<file path="src/rtl/trace_capture_buffer.sv">
// Commit-trace capture buffer: PC-triggered circular record store, drained oldest-first.
// Optional cycle stamping is enabled by defining TRACE_CYCLE_STAMP_EN.
module trace_capture_buffer #(
  parameter int XLEN  = 32,
  parameter int DEPTH = 16,
  parameter int CNT_W = 32
) (
  input  logic                       i_clock,
  input  logic                       i_reset,
  input  logic                       i_arm,
  input  logic                       i_mode,
  input  logic                       i_trigEn,
  input  logic [XLEN-1:0]            i_trigPC,
  input  logic                       i_stop,
  input  logic                       i_commitValid,
  input  logic [XLEN-1:0]            i_PC,
  input  logic [4:0]                 i_rdAddr,
  input  logic [XLEN-1:0]            i_rdData,
  output logic                       o_rdValid,
  input  logic                       i_rdReady,
  output logic [XLEN-1:0]            o_recPC,
  output logic [4:0]                 o_recRdAddr,
  output logic [XLEN-1:0]            o_recRdData,
  output logic [CNT_W-1:0]           o_recCycle,
  output logic [1:0]                 o_state,
  output logic [$clog2(DEPTH):0]     o_count,
  output logic                       o_overflow
);

  localparam int AW = $clog2(DEPTH);
  localparam int CW = AW + 1;

  typedef enum logic [1:0] {
    S_IDLE  = 2'd0,
    S_ARMED = 2'd1,
    S_CAPT  = 2'd2,
    S_DONE  = 2'd3
  } state_t;

  state_t          r_state;
  state_t          w_next;
  logic [AW-1:0]   r_wptr;
  logic [AW-1:0]   r_rptr;
  logic [CW-1:0]   r_count;
  logic            r_overflow;
  logic            r_mode;
  logic            w_rdValid;
  logic            w_match;
  logic            w_full;
  logic            w_we;
  logic            w_ovw;
  logic            w_pop;

  logic [XLEN-1:0] r_memPC   [DEPTH];
  logic [4:0]      r_memRd   [DEPTH];
  logic [XLEN-1:0] r_memData [DEPTH];

  assign w_match = (i_PC == i_trigPC);
  assign w_full  = (r_count == CW'(DEPTH));

  // A stop in ARMED wins over a same-cycle trigger match.
  assign w_we = !i_arm && i_commitValid &&
                ((r_state == S_CAPT) ||
                 (r_state == S_ARMED && w_match && !i_stop));
  assign w_ovw = w_we && r_mode && w_full;
  assign w_pop = !i_arm && w_rdValid && i_rdReady;

  always_ff @(posedge i_clock or posedge i_reset) begin
    if (i_reset) r_state <= S_IDLE;
    else         r_state <= w_next;
  end

  always_comb begin
    w_next = r_state;
    if (i_arm) begin
      w_next = i_trigEn ? S_ARMED : S_CAPT;
    end else begin
      case (r_state)
        S_ARMED: begin
          if (i_stop)    w_next = S_DONE;
          else if (w_we) w_next = S_CAPT;
        end
        S_CAPT: begin
          if (i_stop)
            w_next = S_DONE;
          else if (w_we && !r_mode && r_count == CW'(DEPTH - 1))
            w_next = S_DONE;
        end
        default: w_next = r_state;
      endcase
    end
  end

  always_comb begin
    w_rdValid = (r_state == S_DONE) && (r_count != '0);
  end

  always_ff @(posedge i_clock or posedge i_reset) begin
    if (i_reset) begin
      r_wptr     <= '0;
      r_rptr     <= '0;
      r_count    <= '0;
      r_overflow <= 1'b0;
      r_mode     <= 1'b0;
    end else if (i_arm) begin
      r_wptr     <= '0;
      r_rptr     <= '0;
      r_count    <= '0;
      r_overflow <= 1'b0;
      r_mode     <= i_mode;
    end else begin
      if (w_we) begin
        r_wptr <= r_wptr + AW'(1);
        if (w_ovw) begin
          r_rptr     <= r_rptr + AW'(1);
          r_overflow <= 1'b1;
        end else begin
          r_count <= r_count + CW'(1);
        end
      end
      if (w_pop) begin
        r_rptr  <= r_rptr + AW'(1);
        r_count <= r_count - CW'(1);
      end
    end
  end

  always_ff @(posedge i_clock) begin
    if (w_we) begin
      r_memPC[r_wptr]   <= i_PC;
      r_memRd[r_wptr]   <= i_rdAddr;
      r_memData[r_wptr] <= i_rdData;
    end
  end

`ifdef TRACE_CYCLE_STAMP_EN
  logic [CNT_W-1:0] r_cycle;
  logic [CNT_W-1:0] r_memCyc [DEPTH];

  always_ff @(posedge i_clock or posedge i_reset) begin
    if (i_reset) r_cycle <= '0;
    else         r_cycle <= r_cycle + CNT_W'(1);
  end

  always_ff @(posedge i_clock) begin
    if (w_we) r_memCyc[r_wptr] <= r_cycle;
  end

  assign o_recCycle = w_rdValid ? r_memCyc[r_rptr] : '0;
`else
  assign o_recCycle = '0;
`endif

  // Record outputs are gated so they read zero whenever nothing is offered.
  assign o_recPC     = w_rdValid ? r_memPC[r_rptr]   : '0;
  assign o_recRdAddr = w_rdValid ? r_memRd[r_rptr]   : '0;
  assign o_recRdData = w_rdValid ? r_memData[r_rptr] : '0;
  assign o_rdValid   = w_rdValid;
  assign o_state     = r_state;
  assign o_count     = r_count;
  assign o_overflow  = r_overflow;

endmodule

</file>
<file path="config.mk">
export PLATFORM = asap7
export DESIGN_NAME = trace_capture_buffer
export DESIGN_NICKNAME = d
export VERILOG_FILES = /design/src/rtl/trace_capture_buffer.sv
export SDC_FILE = /design/constraint.sdc
export NUM_CORES = 1
export LEC_CHECK = 0
export BUFFER_PORTS_ARGS = -buffer_cell BUFx2_ASAP7_75t_R
export CORE_UTILIZATION = 49
export CORNER = TC
export CTS_CLUSTER_SIZE = 12
export DETAILED_ROUTE_END_ITERATION = 10
export PLACE_DENSITY = 0.74
export REMOVE_ABC_BUFFERS = 1
export SETUP_SLACK_MARGIN = 15.0
export SYNTH_ARGS = -nofsm -noshare
export SYNTH_HDL_FRONTEND = slang
export SYNTH_SLANG_ARGS = --single-unit
</file>
<file path="constraint.sdc">
# times in ps, capacitances in fF
create_clock -name i_clock -period 370 [get_ports i_clock]
set_input_delay 55.5 -clock i_clock [delete_from_list [all_inputs] [get_ports i_clock]]
set_output_delay 55.5 -clock i_clock [all_outputs]
set_load 10 [all_outputs]
</file>
==> reports/metrics.yaml, run 1 <==
fin_crit_ps: 507
final_area_um2: 923
fp.dieW_um: 43.6
use_m2_pct: 34.5
wl_um: 24800
fp.dieH_um: 43.6
drtAntennaViolNets: 0
die-area_mm2: 0.00190
grt_overflow: 0
hold_class: "in -> reg"
grt_max_degree: 125
clock_skew_ps: 12.9
cts_buffers: 103
rsz0062_at_grt: "yes"
cp_slowest_cell: "DFFASRHQNx1"
grt.m4_usage_pct: 4.09
rows: 153
cts_sinks: 1121
grt_pass1_wl_um: 35400
postSynth.asyncResetShare_pct: 1.52
gp_congestion: 0.583
crit_required_ps: 315
yosysUniqueCellTypes: 37
yosys_most_used_dff: "DFFHQNx1"
syn_inst: 7044
rr_worst_depth: 9
holdPathEnd: "r_memData[0][4]$_DFFE_PP_"
cts_buffer_depth: 3
nFillCells: 8341
yosys_warnings: 1
worst-path-max-fanout: 14
hold_path_depth: 3
synth_top_area_share_pct: 38.1
fmax_ghz: 1.97
finalCritPeriodShare_pct: 137
final_hold_viol_count: 0
yosys.area.top_type: "DFFHQNx1"
placed_cell_area_um2: 864
slew_violations: 0
synth_area_um2: 846
first_iter_violations: 1889
grt.busiest_layer: "M2"
synthTopCellsByCount: "OR4x1, DFFHQNx1, OA21x2"
hold_start: "i_rdData[4]"
wl_per_cell_um: 3.32
ys_ff_latch: 1121
drcViolationCount: 0
drive_gt1_share_pct: 36.0
numPortBuffers: 186
fin_ws_ps: -137
m3_usage_pct: 30.6
whs_ps: 12.2
avgSynthCellArea_um2: 0.120
root_buffer: "BUFx8"
final_nets: 7195
relSlewSlack_pct: 41.5
crit_family: "buffers and inverters"
violations: "setup timing"
synthTopCellsByArea: "DFFHQNx1, OR4x1, OA21x2, OA211x2, BUFx2"
leakagePower_nw: 973
setup-violations-final: 816
arrival_ps: 452
reg2reg_from: "o_state[1]$_DFFE_PP0P_"
cts_max_level: 3
vias: 69100
multi_input_area_um2: 408
worst_pin_slew_ps: 187
start_util_pct: 49.4
clkTransAtPathRegs_ps: 13
yosysSeqAreaShare_pct: 38.8
antenna_cells: 0
critical_path.max_stage_delay_ps: 58
regArea_um2: 328
firstDrtPassIters: 4
cp_num_buf_inv: 6
power_density_mw_per_mm2: 12700
avgViaCountPerCell: 9.24
cts_tree: "done"
core_area_mm2: 0.00171
ir_drop_mv: 6.82
crit_chain: "BUFx6f -> BUFx12f -> BUFx12f -> BUFx6f -> BUFx12f -> NAND2x1 -> OA211x2 -> OR3x1 -> AND3x1 -> OA21x2 -> BUFx6f"
r2r_end: "r_memData[14][17]$_DFFE_PP_"
io_pins: 219
crit_type: "reg -> out"
ff2ff_setup_slack_ps: -26
area_growth_pct: 9.14
status: "finished, violations left"
track_usage_pct: 14.8
grt_pass1_vias: 59200
drv_cap: 0
synth.most_common_cell: "OR4x1"
critPathLaunchType: "register"
worstSetupEndpointType: "output pin"
clock_latency_ps: 117
dp_hpwl_um: 14200
==> how the worst max path moves through the flow <==
stage / from / end / slack [ps] / depth (start not counted)
floorplan: r_rptr[0]$_DFFE_PP0P_ / o_recPC[0] / -3732 / 4
global placement: i_PC[4] / r_memPC[15][11]$_DFFE_PP_ / -72 / 10
detailed placement: i_PC[4] / r_memPC[15][11]$_DFFE_PP_ / -70 / 10
CTS: r_rptr[0]$_DFFE_PP0P_ / o_recRdData[8] / -140 / 9
global route: r_rptr[0]$_DFFE_PP0P_ / o_recRdData[31] / -150 / 11
finish: r_rptr[0]$_DFFE_PP0P_ / o_recRdData[20] / -137 / 11
==> cell type report <==
cell class                 count  share of cell area [%]
multi-input combinational   4015                    44.2
sequential                  1121                    35.6
timing repair buffer         738                    10.0
inverter                    1055                    5.02
clock buffer                 110                    3.55
tap                          383                    1.21
tie                           49                   0.232
clock inverter                 6                   0.205
timing repair inverter         1                 0.00947
==> stage by stage <==
| step | worst slack, ps | TNS, ps | utilization, % | total power, mW | instances |
|---|---|---|---|---|---|
| floorplan | -3732 | -3003940 | - | 6.73 | 6240 |
| global placement | -71.9 | -63126 | 50.4 | 8.11 | 7250 |
| CTS | -140 | -9449 | 53.2 | 11.5 | 7438 |
| global route | -150 | -19867 | 53.9 | 12.0 | 7478 |
| finish | -137 | -14941 | 53.9 | 11.7 | 7478 |
| detailed placement | -69.8 | -62112 | 50.4 | 8.12 | 7250 |
==> tightest hold or removal path: cells and delay by family <==
kind | cells | cell delay [ps]
simple gates | 1 | 23
buf+inv | 1 | 30
compound gates | 1 | 17
==> power by group <==
group	total [mW]	switching, mW	internal, mW
Clock	3.31	1.42	1.89
Combinational	4.27	2.20	2.07
Sequential	4.14	0.135	4.00
Total	11.7	3.76	7.96
==> cell usage in the layout (no fill, tap or decap), types with 17 or more instances in the layout <==
cell | netlist | layout
BUFx16f | 0 | 99
INVx1 | 1055 | 1052
AO22x1 | 17 | 17
AND3x1 | 148 | 147
OR3x1 | 294 | 294
BUFx10 | 0 | 21
OAI21x1 | 106 | 106
OR4x1 | 1114 | 1114
TIELOx1 | 1 | 32
BUFx4f | 25 | 39
BUFx6f | 4 | 224
OA211x2 | 554 | 554
NAND2x1 | 574 | 564
BUFx3 | 43 | 206
AND2x2 | 17 | 17
BUFx12f | 1 | 62
DFFHQNx1 | 1104 | 1104
BUFx2 | 778 | 179
TIEHIx1 | 1 | 17
NOR2x1 | 17 | 17
OA21x2 | 1076 | 1076
DFFASRHQNx1 | 17 | 17
==> routing by layer <==
metal	share of wire, %	wire length [um]
M7	0.012	3
M6	0	0
M5	3.1	775
M4	16	4010
M3	49	12000
M2	32	7960
==> state kept, by name, summed over array words and instances (netlist names) <==
name,cells
r_memData,512
r_memPC,512
r_memRd,80
o_count,5
r_rptr,4
r_wptr,4
o_state,2
o_overflow,1
r_mode,1
==> cell families (layout without fill, tap and decap cells) <==
| kind of cell | count (synthesis) | in the layout | synth area share, % |
|---|---|---|---|
| buffers and inverters | 1906 | 1910 | 13.0 |
| other | 2 | 49 | 0.0103 |
| flip-flops | 1121 | 1121 | 38.8 |
| XOR/XNOR | 20 | 20 | 0.379 |
| adder cells (fa/ha/maj) | 2 | 2 | 0.0483 |
| AO/OA/AOI/OAI | 1783 | 1783 | 22.8 |
| AND/OR/NAND/NOR | 2210 | 2210 | 24.9 |
==> timing repair <==
action                                 4_1_cts  5_1_grt
gates cloned                                10       27
setup buffers                                6       13
gates resized for setup                    177      196
endpoints found under the hold margin      315        0
setup endpoints to repair                 1113     1177
pin swaps                                    3       44
hold buffers                                56        0
(Power assumes the default switching activity.)
==> run 2: changes to the inputs <==
ABC_AREA = 1   (was unset)
==> run 2 against run 1 <==
  * The flow finishes with violations (slew limit, setup timing)
  * Count of clock-buffer cells in the layout fell by 2
  * Clock power barely moved
  * Fmax rose by 1.3%
  * Sequential share of layout area fell by 1.6 points
  * Sequential power rose by 7.5%
  * Critical path depth fell by 1
  * Worst setup slack improved by 6.6 ps
  * Clock skew rose by 2.6 ps
  * Combinational power fell by 8.2%
  * Critical path type unchanged
  * Largest power group is now registers
  * Highest routed layer is now M6
==> reports/metrics.yaml, run 2 <==
clkTransAtPathRegs_ps: 13  # about the same
synth_top_area_share_pct: 37.0  # was 38.1%
regArea_um2: 328  # unchanged
multi_input_area_um2: 463  # was 408 um2
postSynth.asyncResetShare_pct: 1.52  # unchanged
grt_pass1_vias: 59700  # was 59200
nFillCells: 8510  # was 8341
drcViolationCount: 0  # unchanged
violations: "slew limit, setup timing"  # was setup timing
final_nets: 7562  # was 7195
core_area_mm2: 0.00176  # was 0.00171 mm2
avgSynthCellArea_um2: 0.121  # was 0.120 um2
fmax_ghz: 2.00  # was 1.97 GHz
intPower_mw: 7.96  # about the same
setup-violations-final: 1183  # was 816
p_comb_share_pct: 33.6  # was 36.4%
dp_hpwl_um: 13600  # was 14200 um
wl_per_cell_um: 2.90  # was 3.32 um
arrival_ps: 445  # was 452 ps
relSlewSlack_pct: -15.9  # was 41.5%
p_total_mw: 11.7  # about the same
hold_class: "in -> reg"  # unchanged
leakagePower_nw: 955  # was 973 nW
critPathLaunchType: "register"  # unchanged
cts_buffer_depth: 3  # unchanged
numPortBuffers: 186  # unchanged
grt_max_degree: 208  # was 125
ys_ff_latch: 1121  # unchanged
placed_cell_area_um2: 893  # was 864 um2
clock_latency_ps: 119  # was 117 ps
track_usage_pct: 13.3  # was 14.8%
final_area_um2: 966  # was 923 um2
worstSetupEndpointType: "output pin"  # unchanged
status: "finished, violations left"  # unchanged
drtAntennaViolNets: 0  # unchanged
p_switching_mw: 3.71  # was 3.76 mW
post-place-ws_ps: -94.0  # was -69.8 ps
final_hold_viol_count: 0  # unchanged
synthTopCellsByCount: "AO21x1, DFFHQNx1, NOR2x1"  # was OR4x1, DFFHQNx1, OA21x2
cts_buffers: 103  # unchanged
cts_max_level: 3  # unchanged
worst_pin_slew_ps: 371  # was 187 ps
worst-path-max-fanout: 12  # was 14
power_density_mw_per_mm2: 12100  # was 12700 mW/mm2
crit_required_ps: 315  # about the same
cts_tree: "done"  # unchanged
instances_no_fill: 7848  # was 7478
clock_skew_ps: 15.4  # was 12.9 ps
fp.dieW_um: 44.2  # was 43.6 um
wl_um: 22800  # was 24800 um
root_buffer: "BUFx8"  # unchanged
avgViaCountPerCell: 8.50  # was 9.24
slew_violations: 95  # was 0
fp.dieH_um: 44.2  # was 43.6 um
rsz0062_at_grt: "yes"  # unchanged
synthTopCellsByArea: "DFFHQNx1, AO21x1, NOR2x1, NAND2x1, BUFx2"  # was DFFHQNx1, OR4x1, OA21x2, OA211x2, BUFx2
yosys.area.top_type: "DFFHQNx1"  # unchanged
syn_inst: 7197  # was 7044
die-area_mm2: 0.00195  # was 0.00190 mm2
finalCritPeriodShare_pct: 135  # was 137%
gp_congestion: 0.577  # was 0.583
yosys_most_used_dff: "DFFHQNx1"  # unchanged
synth_area_um2: 871  # was 846 um2
drv_cap: 0  # unchanged
yosysUniqueCellTypes: 37  # unchanged
yosys_warnings: 1  # unchanged
firstDrtPassIters: 4  # unchanged
largest_registers: "r_memData (512), r_memPC (512), r_memRd (80)"  # unchanged
fin_ws_ps: -131  # was -137 ps
p_seq_share_pct: 38.1  # was 35.3%
grt_overflow: 0  # unchanged
drive_gt1_share_pct: 15.8  # was 36.0%
area_growth_pct: 11.0  # was 9.14%
placed_cells: 7494  # was 7250
first_iter_violations: 1431  # was 1889
final_cell_mix: "AO21x1, DFFHQNx1, NOR2x1"  # was OR4x1, DFFHQNx1, OA21x2
synth.most_common_cell: "AO21x1"  # was OR4x1
cts_sinks: 1121  # unchanged
final_common_cell: "AO21x1"  # was OR4x1
yosysSeqAreaShare_pct: 37.7  # was 38.8%
tns_ps: -87030  # was -14941 ps
sw_frac_of_total_pct: 31.8  # was 32.1%
rows: 155  # was 153
vias: 66700  # was 69100
grt_pass1_wl_um: 33500  # was 35400 um
ir_drop_mv: 6.53  # was 6.82 mV
start_util_pct: 49.4  # about the same
antenna_cells: 0  # unchanged
clockPowerShare_pct: 28.2  # was 28.3%
crit_type: "reg -> out"  # unchanged
fin_crit_ps: 501  # was 507 ps
io_pins: 219  # unchanged
[run 2: logic make-up after synthesis]
logic type	Yosys count	share of synthesized area [%]
buffers and inverters	1204	9.13
AND/OR/NAND/NOR	2124	23.6
other	2	0.0100
adder cells (fa/ha/maj)	2	0.0469
XOR/XNOR	35	0.650
AO/OA/AOI/OAI	2709	28.8
flip-flops	1121	37.7
[run 2: layer usage]
metal / global-route usage (%) / vias up / wire length, um
M7: 0 / - / 0
M6: 0 / 0 / 5
M5: 2.03 / 6 / 434
M4: 2.86 / 448 / 3230
M3: 27.5 / 5166 / 11100
M2: 32.2 / 36500 / 8010
M1: - / 24600 / -
[run 2: power groups by stage]
| stage | clock (mW) | combinational [mW] | sequential [mW] |
|---|---|---|---|
| after CTS | 3.28 | 3.74 | 4.45 |
| after global routing | 3.40 | 4.07 | 4.47 |
| after detailed placement | 0 | 3.51 | 4.54 |
| final | 3.29 | 3.92 | 4.45 |
| after global placement | 0 | 3.49 | 4.54 |
| after floorplan | 0 | 2.80 | 4.60 |
[run 2: per-stage QoR]
stage | hold WS (ps) | util (%)
floorplan | 60.9 | -
global placement | 62.9 | 50.7
detailed placement | 63.0 | 50.7
CTS | 0.0261 | 53.9
global route | 2.76 | 54.8
finish | 10.3 | 54.8
[run 2: path summary, 6_finish.rpt]
path                                           start                     endpoint  slack [ps]  cells after the start
setup / recovery               r_rptr[0]$_DFFE_PP0P_               o_recRdData[5]        -131                     10
hold / removal                          i_rdData[14]  r_memData[12][14]$_DFFE_PP_          10                      5
setup reg to reg              o_state[1]$_DFFE_PP0P_  r_memData[13][21]$_DFFE_PP_        -106                     16
hold reg to reg            r_memData[8][1]$_DFFE_PP_    r_memData[8][1]$_DFFE_PP_          62                      2
max in group asynchronous                    i_reset        r_wptr[0]$_DFFE_PP0P_         309                      4
min in group asynchronous                    i_reset           r_mode$_DFFE_PP0P_          19                      4
[run 2: worst max-delay path, stage by stage, from the launching register on]
cell,delay (ps)
DFFASRHQNx1,64
BUFx6f,31
INVx11,17
BUFx12f,25
BUFx10,34
AO21x1,23
AO21x1,22
AO21x1,21
AO21x1,26
AOI21x1,20
BUFx6f,28
[run 2: cell type report]
class                           count  area share [%]
Multi-Input combinational cell   4870            47.9
Sequential cell                  1121            34.0
Timing Repair Buffer              895            11.2
Clock buffer                      108            3.35
Inverter                          411            1.91
Tap cell                          388            1.17
Tie cell                           49           0.222
Clock inverter                      6           0.190
[run 2: what timing repair did]
action                                  4_1_cts  5_1_grt
cloned                                        9       29
hold endpoints to repair                    679        0
setup buffers                                13       38
endpoints found under the setup margin     1184     1187
resized for setup                           254      163
hold buffers                                152        0
pin swaps                                    41      150
==> run 3: changes to the inputs <==
CORE_MARGIN = 1.5   (was unset)
==> run 3 against run 2 <==
  * The run still ends with slew limit, setup timing unresolved
  * Sequential share of layout area decreased by 0.051 points
  * Power fell by 0.53%
  * Die area increased by 4.6%
  * Via count down 0.50%
  * Fmax hardly changed
  * Critical path depth decreased by 1
  * Non-clock buffer count is 11 lower
  * Clock skew fell by 2.6 ps
  * Critical endpoint is now o_recPC[15]
  * Global-route usage down 0.83 points
  * Register-to-register slack improved by 11 ps
==> reports/metrics.yaml, run 3 (synthesis gave the netlist of run 2 again) <==
status: "finished, violations left"  # unchanged
violations: "slew limit, setup timing"  # unchanged
worst-path-max-fanout: 34  # was 12
final_area_um2: 968  # was 966 um2
worst_pin_slew_ps: 405  # was 371 ps
regArea_um2: 328  # unchanged
cp_num_buf_inv: 4  # was 5
crit_top_cell: "AO21x1"  # unchanged
cts_sinks: 1121  # unchanged
first_iter_violations: 1340  # was 1431
avgViaCountPerCell: 8.47  # was 8.50
drive_gt1_share_pct: 15.8  # about the same
die-area_mm2: 0.00204  # was 0.00195 mm2
cts_buffer_depth: 3  # unchanged
final_nets: 7553  # was 7562
wl_m3_um: 11200  # was 11100 um
wl_um: 22800  # about the same
grt_pass1_vias: 58700  # was 59700
cts_tree: "done"  # unchanged
setup-violations-final: 1184  # was 1183
vias: 66400  # was 66700
wl_m2_um: 8030  # was 8010 um
core_area_mm2: 0.00176  # unchanged
relSlewSlack_pct: -26.5  # was -15.9%
placed_cell_area_um2: 891  # was 893 um2
drv_cap: 0  # unchanged
rows: 155  # unchanged
start_util_pct: 49.4  # unchanged
whs_ps: 11.1  # was 10.3 ps
nFillCells: 8572  # was 8510
wl_per_cell_um: 2.91  # was 2.90 um
cp_slowest_cell: "DFFASRHQNx1"  # unchanged
clkTransAtPathRegs_ps: 14  # was 13 ps
io_pins: 219  # unchanged
antenna_cells: 0  # unchanged
crit_required_ps: 315  # about the same
fp.dieH_um: 45.2  # was 44.2 um
final_cell_mix: "AO21x1, DFFHQNx1, NOR2x1"  # unchanged
clock_skew_ps: 12.9  # was 15.4 ps
fp.dieW_um: 45.2  # was 44.2 um
finalCritPeriodShare_pct: 135  # about the same
ir_drop_mv: 5.24  # was 6.53 mV
slew_violations: 112  # was 95
hold_class: "in -> reg"  # unchanged
fmax_ghz: 2.00  # about the same
fin_crit_ps: 501  # about the same
wl_m4_um: 3150  # was 3230 um
multi_input_area_um2: 464  # was 463 um2
crit_chain: "BUFx6f -> CKINVDCx10 -> BUFx12f -> AO21x1 -> AO21x1 -> AO21x1 -> AO21x1 -> AOI21x1 -> BUFx6f"  # was BUFx6f -> INVx11 -> BUFx12f -> BUFx10 -> AO21x1 -> AO21x1 -> AO21x1 -> AO21x1 -> AOI21x1 -> BUFx6f
firstDrtPassIters: 6  # was 4
root_buffer: "BUFx8"  # unchanged
arrival_ps: 445  # about the same
grt_overflow: 0  # unchanged
numPortBuffers: 186  # unchanged
power_density_mw_per_mm2: 12000  # was 12100 mW/mm2
area_growth_pct: 11.1  # was 11.0%
cts_max_level: 3  # unchanged
grt_pass1_wl_um: 33100  # was 33500 um
critical_path.max_stage_delay_ps: 64  # about the same
tns_ps: -77896  # was -87030 ps
gp_congestion: 0.571  # was 0.577
leakagePower_nw: 966  # was 955 nW
drcViolationCount: 0  # unchanged
dp_hpwl_um: 13400  # was 13600 um
critPathLaunchType: "register"  # unchanged
fin_ws_ps: -131  # about the same
clock_latency_ps: 117  # was 119 ps
largest_registers: "r_memData (512), r_memPC (512), r_memRd (80)"  # unchanged
track_usage_pct: 12.5  # was 13.3%
grt_max_degree: 168  # was 208
rsz0062_at_grt: "yes"  # unchanged
cts_buffers: 103  # unchanged
crit_family: "compound AO/OA/AOI/OAI gates"  # was buffers and inverters
drtAntennaViolNets: 0  # unchanged
final_hold_viol_count: 0  # unchanged
final_common_cell: "AO21x1"  # unchanged
crit_type: "reg -> out"  # unchanged
worstSetupEndpointType: "output pin"  # unchanged
==> run 3: cell count changes in the layout (fill, tap and decap cells not counted), sizes merged <==
cell	previous run	this run
CKINVDC	3	5
INV	414	413
BUF	1003	995
==> run 3: repair_timing <==
action / CTS / global route
resized for setup: 237 / 193
hold buffers: 160 / 0
pin swaps: 36 / 138
gates cloned: 4 / 44
setup buffers: 8 / 54
endpoints found under the hold margin: 686 / 0
endpoints found under the setup margin: 1184 / 1189
==> run 3: stage by stage <==
step,utilization [%],setup WS (ps),std cells,power [mW]
finish,54.9,-131,7841,11.6
global route,54.9,-151,7841,11.9
CTS,53.7,-132,7743,11.4
detailed placement,50.5,-121,7455,8.01
global placement,50.5,-116,7455,7.98
floorplan,-,-5194,6451,7.41
==> run 3: cell type report <==
cell class              instances  share of cell area, %
clock buffers                 111                   3.42
clock inverters                 5                  0.193
inverters                     411                   1.93
multi-input cells            4870                   47.9
flip-flops and latches       1121                   33.9
well taps                     388                   1.17
tie cells                      49                  0.221
repair buffers                884                   11.2
repair inverters                2                 0.0286
==> run 3: worst paths after layout <==
kind / startpoint / end / slack (ps) / depth (start not counted)
worst max-delay path: r_rptr[1]$_DFFE_PP0P_ / o_recPC[15] / -131 / 9
worst min register to register: r_memData[9][15]$_DFFE_PP_ / r_memData[9][15]$_DFFE_PP_ / 62 / 2
worst min-delay path: i_PC[1] / r_memPC[0][1]$_DFFE_PP_ / 11 / 5
worst max register to register: o_state[1]$_DFFE_PP0P_ / r_memPC[9][15]$_DFFE_PP_ / -96 / 16
min in group asynchronous: i_reset / r_mode$_DFFE_PP0P_ / 13 / 4
max in group asynchronous: i_reset / r_rptr[0]$_DFFE_PP0P_ / 312 / 4
==> run 3: power by group <==
group	leakage (nW)	internal [mW]	total [mW]	switching, mW
logic	670	1.77	3.83	2.06
registers	243	4.25	4.45	0.197
clock network	53.8	1.90	3.33	1.42
==> run 3: worst register-to-register path, stage by stage, from the launching register on <==
cell and delay, ps:
DFFASRHQNx1 65, INVx3 12, BUFx6f 18, NOR2x2 10
NAND2x1 13, NOR3x1 22, NAND2x2 16, NOR2x1 17
INVx1 12, OAI21x1 21, NAND2x2 15, BUFx6f 22
BUFx12f 22, BUFx3 27, BUFx16f 26, OR4x1 112
NAND2x1 14
==> run 3: metal layers <==
metal	part of all wire [%]	track usage, %	up-vias
M1	-	-	24600
M2	35	30.0	36400
M3	49	25.7	5028
M4	14	2.89	405
M5	1.9	1.99	7
M6	0.035	0	4
M7	0.079	0	-
